$ cat config.mk
export PLATFORM = asap7
export DESIGN_NAME = cus19_integer_file
export DESIGN_NICKNAME = d
export VERILOG_FILES = /design/src/rtl/cus19_integer_file.sv
export SDC_FILE = /design/constraint.sdc
export NUM_CORES = 1
export LEC_CHECK = 0
export ABC_CLOCK_PERIOD_IN_PS = 240
export BUFFER_PORTS_ARGS = -buffer_cell BUFx2_ASAP7_75t_R
export CAP_MARGIN = 20
export CORE_MARGIN = 1
export CORE_UTILIZATION = 63
export CORNER = TC
export DETAILED_ROUTE_END_ITERATION = 10
export GPL_TIMING_DRIVEN = 1
export PLACE_DENSITY = 0.83
export SLEW_MARGIN = 20
export SYNTH_ARGS = -nofsm -noshare
export SYNTH_HDL_FRONTEND = slang
export SYNTH_SLANG_ARGS = --single-unit
export TNS_END_PERCENT = 100
$ cat constraint.sdc
# times in ps, capacitances in fF
create_clock -name clk_in -period 240 [get_ports clk_in]
set_input_delay 12 -clock clk_in [delete_from_list [all_inputs] [get_ports clk_in]]
set_output_delay 12 -clock clk_in [all_outputs]
set_load 1 [all_outputs]
$ cat src/rtl/cus19_integer_file.sv
// cus19_integer_file: byte-wide register file with two combinational read ports and one
// pair-write port (low byte to addr, high byte to addr+1), with same-cycle write forwarding.
module cus19_integer_file #(
    parameter int Data_Width     = 8,
    parameter int Reg_Addr_Width = 4
) (
    input  logic                      clk_in,
    input  logic                      rst_in,
    input  logic [Reg_Addr_Width-1:0] rs1_addr_in,
    input  logic [Reg_Addr_Width-1:0] rs2_addr_in,
    input  logic                      wr_en_in,
    input  logic [Reg_Addr_Width-1:0] wr_addr_in,
    input  logic [2*Data_Width-1:0]   wr_data_in,
    output logic [Data_Width-1:0]     rs1_out,
    output logic [Data_Width-1:0]     rs2_out
);
    localparam int Num_Regs = 2 ** Reg_Addr_Width;

    logic [Data_Width-1:0]     r_regs [Num_Regs];
    logic [Reg_Addr_Width-1:0] w_wr_addr_hi;
    logic [Data_Width-1:0]     w_wr_lo;
    logic [Data_Width-1:0]     w_wr_hi;
    logic                      w_fwd;

    // Pair address wraps naturally through the fixed-width add
    assign w_wr_addr_hi = wr_addr_in + Reg_Addr_Width'(1);
    assign w_wr_lo      = wr_data_in[Data_Width-1:0];
    assign w_wr_hi      = wr_data_in[2*Data_Width-1:Data_Width];
    assign w_fwd        = rst_in & wr_en_in;

    always_ff @(posedge clk_in or negedge rst_in) begin
        if (!rst_in) begin
            for (int i = 0; i < Num_Regs; i++) r_regs[i] <= '0;
        end else if (wr_en_in) begin
            r_regs[wr_addr_in]   <= w_wr_lo;
            r_regs[w_wr_addr_hi] <= w_wr_hi;
        end
    end

    assign rs1_out = !rst_in ? '0 :
                     (w_fwd && rs1_addr_in == wr_addr_in)   ? w_wr_lo :
                     (w_fwd && rs1_addr_in == w_wr_addr_hi) ? w_wr_hi : r_regs[rs1_addr_in];
    assign rs2_out = !rst_in ? '0 :
                     (w_fwd && rs2_addr_in == wr_addr_in)   ? w_wr_lo :
                     (w_fwd && rs2_addr_in == w_wr_addr_hi) ? w_wr_hi : r_regs[rs2_addr_in];
endmodule

## Word level (Yosys, flattened, before mapping)

Index checks and enable logic that the tools add are counted.

- Magnitude comparators: 6
- Reductions and logical operators: 6
- $mul: 0
- Shift operators: 0
- Bitwise logic cells: 5
- Divide/modulo/power cells: 0
- $add $sub $neg: 1
- Equality and inequality tests: 4
- Mux-type cells: 18

Operators by type and width:

| operator | count |
|---|---|
| bitwise mux 128 bit | 2 |
| two-way mux 8 bit | 12 |
| binary-select mux 8 bit (select 4 bit) | 2 |
| demux 8 bit (select 4 bit) | 2 |
| greater-or-equal comparator 5 bit, second input constant | 4 |
| NOT 4 -> 5 bit | 4 |
| equality test 4 bit | 4 |
| < comparator 5 x 1 -> 1 bit, second input constant | 2 |
| logical AND 1 bit | 6 |
| adder 4 x 1 -> 4 bit, second input constant | 1 |
| bitwise AND 1 bit | 1 |

- Input port bits: 31
- Word-level logic and storage cells: 56
- Memories kept: 0
- ROM bits: 0
- Register bits: 128
- RAM bits: 0
- Output and inout port bits: 16
- Bits in latches: 0

## Depth between registers and ports, before layout

Gate-level depths: netlist of run 1.

- Depth after elaboration: 7
- Mapped depth: 8
- Depth with buffers taken out: 5

## Least setup slack after synthesis of run 1

No wires, ideal clock.

- Path type: input -> output
- Start: in wr_addr_in[1]
- End: out rs2_out[0]
- Arrival: 221.4 ps
- Path slack: 6.6 ps
- Required time: 228.0 ps
- Stages: 7
- Buffers on the path: 3
- Cells stage by stage: BUFx3 -> BUFx3 -> MAJx2 -> OA21x2 -> BUFx4f -> OAI21x1 -> OA31x2

- Cells in the longest elaborated chain, start to end: 6
- Elaborated cells on any way between the ends: 8

RTL lines:

| item | line | source |
|---|---|---|
| from (decl) | 12 | `input logic [Reg_Addr_Width-1:0] wr_addr_in,` |
| adder 4 x 1 -> 4 bit | 26 | `assign w_wr_addr_hi = wr_addr_in + Reg_Addr_Width'(1);` |
| equality test 4 bit | 45 | `(w_fwd && rs2_addr_in == w_wr_addr_hi) ? w_wr_hi : r_regs[rs2_addr_in];` |
| logical AND 1 bit | 45 |  |
| two-way mux 8 bit | 45 |  |
| two-way mux 8 bit (*) | 44 | `(w_fwd && rs2_addr_in == wr_addr_in) ? w_wr_lo :` |
| two-way mux 8 bit (*) | 43 | `assign rs2_out = !rst_in ? '0 :` |
| to (decl) | 15 | `output logic [Data_Width-1:0] rs2_out` |

Every way passes the cells marked *; elsewhere a longest branch is shown, timed or not.

## Worst setup path in the final report of run 1

- Start: reg r_regs[1] (netlist bit)
- End: out rs2_out[1]

- Cells in the longest elaborated chain, start to end: 6

RTL lines:

| item | line | source |
|---|---|---|
| from (decl) | 19 | `logic [Data_Width-1:0] r_regs [Num_Regs];` |
| from (signal, indexed assignment) | 35 | `r_regs[wr_addr_in] <= w_wr_lo;` |
| from (signal, indexed assignment) | 36 | `r_regs[w_wr_addr_hi] <= w_wr_hi;` |
| binary-select mux 8 bit (select 4 bit) | 45 |  |
| two-way mux 8 bit (implied by the code) (2 in series) | 45 |  |
| two-way mux 8 bit | 45 |  |
| two-way mux 8 bit | 44 |  |
| two-way mux 8 bit | 43 |  |

No other way between the ends. The select of a mux whose other input is x is not followed.

==> flow_summary.yaml, run 1 <==
status:
  status: "finished, violations left"
  violations: "setup timing"
pwr:
  vdd_drop_max_v: 0.00544
  p_total_mw: 2.35
  power_density_mw_per_mm2: 13900
  p_leak_nw: 124
setup_path:
  startpoint_type: "flop"
  critPathCaptureType: "primary output"
  crit_fanout: 3
  regToRegSetupSlack_ps: 79
  required_ps: 228
  critical_path_class: "reg -> out"
  regToRegEndpoint: "r_regs[1]"
  r2r_start: "r_regs[1]"
  r2r_cells: 4
  worstPathArrival_ps: 319
final_layout:
  postLayoutCellArea_um2: 169
  reg_top3: "r_regs (128)"
  final_nets: 1380
  num_antenna_cells: 0
  fill_cells: 1119
  area_growth_pct: 17.9
  largest_reg_flops: 128
  final_cell_mix: "NAND2x1, OA211x2, DFFASRHQNx1, TIEHIx1, BUFx3"
  final_cells: 1468
  drive_gt1_share_pct: 40.6
  final_common_cell: "NAND2x1"
  top_register: "r_regs"
detailed_routing:
  dr.pass1.iters: 5
  wl_um: 4210
  drc: 0
  postRouteAntennaNets: 0
  wl_per_cell_um: 2.87
  vias_per_cell: 8.91
  via_count: 13100
  drt_iter0_drc: 594
global_routing:
  grt_pass1_wl_um: 6160
  grt-ovfl-total: 0
  grt_max_degree: 84
  grt_use_total_pct: 17.4
  grt_pass1_vias: 11100
sta:
  hold_viol: 0
  rsz0062_at_grt: "true"
  finalSetupViolCount: 16
  skew_ps: 0
  slew_headroom_pct: 33.4
  finalCriticalPeriod_ps: 331
  slew_viol_final: 0
  max_freq_mhz: 3020
  setup_slack_ps: -91.0
  fin_crit_sh_pct: 138
  holdWs_ps: 2.52
  tightest_slew_ps: 213
placement:
  placed_cells: 1378
  port_buffers: 46
  place.gp.congestion: 0.634
  detailedPlace.worstSlack_ps: -31.8
  hpwl_um: 2880
  post_dp_cell_area_um2: 159
synthesis:
  synth.avg_cell_area_um2: 0.131
  yosysSeqAreaShare_pct: 33.8
  netlist_area_um2: 143
  syn_inst: 1099
  yosys_warnings: 1
  synth.ff_latch_count: 128
  ys_types: 35
  synth.area.top_cells: "DFFASRHQNx1, OA211x2, NAND2x1"
  synth_largest_area_cell: "DFFASRHQNx1"
  yosys_most_used_dff: "DFFASRHQNx1"
  yosysTopAreaCellShare_pct: 33.8
  synthArstFlopShare_pct: 100
floorplan:
  start_util_pct: 64.4
  io_pins: 47
  num_rows: 55
  die_w_um: 17.1
  dieArea_um2: 292
  die_height_um: 17.1
  core_area_um2: 223
cts:
  clkTransAtPathRegs_ps: 15
  root_buffer: "BUFx4"
  htree_levels: 4
  clock_latency_ps: 85
  cts_inserted_buffers: 17
  cts_buffer_depth: 2
  cts_sinks: 128
  cts_tree: "built"
hold_path:
  hold_depth: 4
  min_to: "r_regs[66]"
  hold_path.startpoint: "wr_addr_in[1]"
  hold_class: "in -> reg"
job:
  maxCapViolCount: 0
-- synth_stat cells, types with 3 or more instances --
| library cell | number |
|---|---|
| BUFx6f | 3 |
| AND3x1 | 35 |
| AND2x2 | 41 |
| OA33x2 | 16 |
| XNOR2x2 | 3 |
| NAND2x1 | 141 |
| AO21x1 | 52 |
| AO22x1 | 25 |
| OA21x2 | 81 |
| BUFx3 | 9 |
| OA211x2 | 134 |
| BUFx4f | 4 |
| NOR2x1 | 42 |
| BUFx2 | 90 |
| XOR2x2 | 9 |
| DFFASRHQNx1 | 128 |
| INVx1 | 108 |
| OR3x1 | 37 |
| OR2x2 | 4 |
| AO32x1 | 33 |
| AO221x1 | 67 |
| OAI21x1 | 6 |
| OA31x2 | 16 |
-- how the worst max path moves through the flow --
stage                     cells after the start         end           from
after detailed placement                      7  rs2_out[6]  wr_addr_in[0]
final                                         7  rs2_out[1]      r_regs[1]
after floorplan                               7  rs2_out[0]  wr_addr_in[1]
after CTS                                     6  rs1_out[1]     r_regs[65]
after global placement                        7  rs2_out[6]  wr_addr_in[1]
after global routing                          6  rs1_out[1]     r_regs[65]
-- area by class of cell --
class	instances	area (um^2)	area share [%]
Inverter	109	4.78	2.83
Clock buffer	25	4.75	2.81
Tap cell	110	3.21	1.90
Clock inverter	3	0.248	0.146
Tie cell	128	5.60	3.31
Multi-Input combinational cell	755	82.0	48.4
Timing Repair Buffer	210	20.1	11.9
Sequential cell	128	48.5	28.7
-- logic make-up (layout without fill, tap and decap cells) --
family	count (synthesis)	after routing	synth area share, %
compound gates	435	435	36.7
xor+xnor	12	12	1.34
fa+ha+maj	1	1	0.0915
buf+inv	215	347	9.08
flops	128	128	33.8
other cells	1	128	0.0305
simple gates	307	307	18.9
-- per-stage QoR --
step / TNS [ps] / util, %
after global routing: -1472 / 75.9
final: -1357 / 75.9
after global placement: -774 / 71.2
after detailed placement: -884 / 71.2
after floorplan: 0 / -
after CTS: -1322 / 75.4
-- layer usage --
layer  global-route usage, %  vias to the layer above  wire length, um
M4                      4.91                      219              875
M6                         0                        0                4
M7                         0                        -                0
M2                      40.8                     6731             1120
M3                      35.9                     1704             2070
M1                         -                     4414                -
M5                      3.60                        9              143
-- critical path, cell delays in order (launching register included) --
cell	delay (ps)
DFFASRHQNx1	71
BUFx3	28
NAND2x1	9
OA211x2	29
OR3x1	17
AND3x2	32
OA31x2	29
BUFx3	17
-- report_power, final --
group | switching [mW] | total [mW] | internal, mW
logic | 0.400 | 0.855 | 0.455
clock network | 0.259 | 0.666 | 0.407
registers | 0.104 | 0.833 | 0.730
-- timing repair --
action                     CTS  global route
hold buffers                27             1
setup endpoints to repair   16            16
hold endpoints to repair   180             2
pin swaps                   56            25
setup buffers               23            11
Note: power is estimated with default switching activity, not from simulation.
==> inputs of run 2 (changes only) <==
--- a/config.mk
+++ b/config.mk
@@ -5,15 +5,16 @@
 export SDC_FILE = /design/constraint.sdc
 export NUM_CORES = 1
 export LEC_CHECK = 0
-export ABC_CLOCK_PERIOD_IN_PS = 240
+export ABC_CLOCK_PERIOD_IN_PS = 290
 export BUFFER_PORTS_ARGS = -buffer_cell BUFx2_ASAP7_75t_R
 export CAP_MARGIN = 20
 export CORE_MARGIN = 1
-export CORE_UTILIZATION = 63
+export CORE_UTILIZATION = 50
 export CORNER = TC
+export CTS_CLUSTER_SIZE = 40
 export DETAILED_ROUTE_END_ITERATION = 10
 export GPL_TIMING_DRIVEN = 1
-export PLACE_DENSITY = 0.83
+export PLACE_DENSITY = 0.72
 export SLEW_MARGIN = 20
 export SYNTH_ARGS = -nofsm -noshare
 export SYNTH_HDL_FRONTEND = slang
==> constraint.sdc (replaced) <==
# times in ps, capacitances in fF
create_clock -name clk_in -period 290 [get_ports clk_in]
set_input_delay 14.5 -clock clk_in [delete_from_list [all_inputs] [get_ports clk_in]]
set_output_delay 14.5 -clock clk_in [all_outputs]
set_load 1 [all_outputs]
==> run 2 against run 1 <==
  * The run still ends with setup timing unresolved
  * Non-clock buffer count down 56
  * Global-route usage down 3.0 points
  * Critical path depth down 1
  * Flip-flop and latch count unchanged
  * Register-to-register slack better by 38 ps
  * Clock skew unchanged
  * Setup slack better by 35 ps
  * Clock-buffer cell count down 5
  * Cell area down 3.6%
  * First-iteration DRC count up 21%
  * Combinational power down 22%
==> flow_summary.yaml, run 2 (same netlist as run 1, synthesis figures left out) <==
status:
  status: "finished, violations left"
  violations: "setup timing"
sta:
  tns_ps: -738
  tightest_slew_ps: 182
  setup_slack_ps: -55.7
  finalSetupViolCount: 16
  max_freq_mhz: 2890
  finalCriticalPeriod_ps: 346
  slew_headroom_pct: 43.1
  hold_viol: 0
  fin_crit_sh_pct: 119
  skew_ps: 0
  slew_viol_final: 0
  rsz0062_at_grt: "true"
setup_path:
  startpoint_type: "flop"
  r2r_cells: 4
  required_ps: 276
  critPathCaptureType: "primary output"
  critical_path_class: "reg -> out"
  worstPathArrival_ps: 331
  crit_fanout: 3
hold_path:
  hold_depth: 4
  hold_class: "in -> reg"
final_layout:
  final_nets: 1324
  area_growth_pct: 13.7
  largest_reg_flops: 128
  postLayoutCellArea_um2: 163
  final_common_cell: "NAND2x1"
  drive_gt1_share_pct: 38.3
  fill_cells: 1547
  final_cell_mix: "NAND2x1, OA211x2, DFFASRHQNx1, TIEHIx1, INVx1"
  regArea_um2: 48.5
  num_antenna_cells: 0
  top_register: "r_regs"
  multi_input_area_um2: 82.2
  reg_top3: "r_regs (128)"
detailed_routing:
  m3WireLength_um: 2090
  drt_iter0_drc: 721
  dr.pass1.iters: 5
  wl_um: 4430
  vias_per_cell: 8.95
  postRouteAntennaNets: 0
  via_count: 12800
  wl_per_cell_um: 3.10
  routed-wl-m4_um: 832
  drc: 0
  drt-m2-wl_um: 1320
floorplan:
  io_pins: 47
  core_area_um2: 283
  start_util_pct: 50.7
  die_height_um: 18.9
  num_rows: 62
  die_w_um: 18.9
  dieArea_um2: 359
pwr:
  vdd_drop_max_v: 0.00428
  power_density_mw_per_mm2: 11500
  p_leak_nw: 113
cts:
  root_buffer: "BUFx4"
  cts_inserted_buffers: 17
  htree_levels: 4
  cts_tree: "built"
  clkTransAtPathRegs_ps: 18
  cts_buffer_depth: 2
  cts_sinks: 128
  clock_latency_ps: 88
global_routing:
  grt_use_total_pct: 14.5
  grt-ovfl-total: 0
  grt_pass1_wl_um: 6340
  grt_max_degree: 85
  grt_pass1_vias: 10700
placement:
  post_dp_cell_area_um2: 153
  port_buffers: 46
  place.gp.congestion: 0.633
  hpwl_um: 3040
job:
  maxCapViolCount: 0
[run 2: cell types whose count changed in the layout (fill, tap and decap cells not counted), moves of 2 or more]
cell	before	now
BUFx3	117	85
BUFx8	5	1
AND2x4	1	5
INVx5	0	3
BUFx2	56	54
INVx3	1	4
AND2x2	41	37
INVx4	2	4
BUFx10	21	19
BUFx6f	32	11
[run 2: path summary, 6_finish.rpt]
check | startpoint | end | slack, ps
max | r_regs[6] | rs1_out[6] | -56
min | wr_en_in | r_regs[93] | 3
max reg2reg | r_regs[6] | r_regs[6] | 118
min reg2reg | r_regs[62] | r_regs[62] | 73
max in group asynchronous | rst_in | r_regs[37] | 200
min in group asynchronous | rst_in | r_regs[92] | 16
[run 2: where the power goes]
| part | internal, mW | total (mW) | switching, mW | leakage, nW |
|---|---|---|---|---|
| logic | 0.349 | 0.666 | 0.317 | 84.7 |
| clock network | 0.271 | 0.514 | 0.243 | 6.49 |
| registers | 0.603 | 0.702 | 0.0987 | 22.1 |
| total | 1.22 | 1.88 | 0.659 | 113 |
[run 2: metrics by stage]
stage                     hold WS [ps]  setup slack [ps]  total power [mW]  instances  util [%]
after floorplan                  -6.66              51.6              1.19       1226         -
after global placement            56.2              5.65              1.30       1338      54.1
after detailed placement          55.4             0.886              1.31       1338      54.1
after CTS                         2.35             -52.7              1.86       1424      57.5
after global routing            0.0258             -60.6              1.93       1430      57.7
final                             2.72             -55.7              1.88       1430      57.7
[run 2: worst max-delay path, cell delays in order (launching register included)]
cell and delay [ps]:
DFFASRHQNx1 78, NAND2x1 13, OA211x2 36, OA33x2 42, AND2x2 21, OA211x2 31
BUFx3 19
[run 2: final cells by class]
| cell class | instances | share of cell area, % |
|---|---|---|
| Tie cell | 128 | 3.43 |
| Tap cell | 124 | 2.22 |
| Inverter | 109 | 2.93 |
| Timing Repair Buffer | 154 | 8.49 |
| Sequential cell | 128 | 29.7 |
| Multi-Input combinational cell | 755 | 50.4 |
| Clock buffer | 20 | 2.20 |
| Clock inverter | 12 | 0.652 |
[run 2: timing repair]
item	in CTS	in global routing
endpoints found under the hold margin	180	1
cloned	0	0
setup buffers	30	5
hold buffers	24	1
setup endpoints to repair	16	16
pin swaps	56	23
[run 2: per-layer routing]
metal  GRT usage (%)  up-vias  share of wire (%)
M7             0.219        -               0.14
M4              5.47      181                 19
M1                 -     4306                  -
M5              3.45       12                3.4
M3              28.8     1534                 47
M6             0.642        2               0.59
M2              32.8     6765                 30
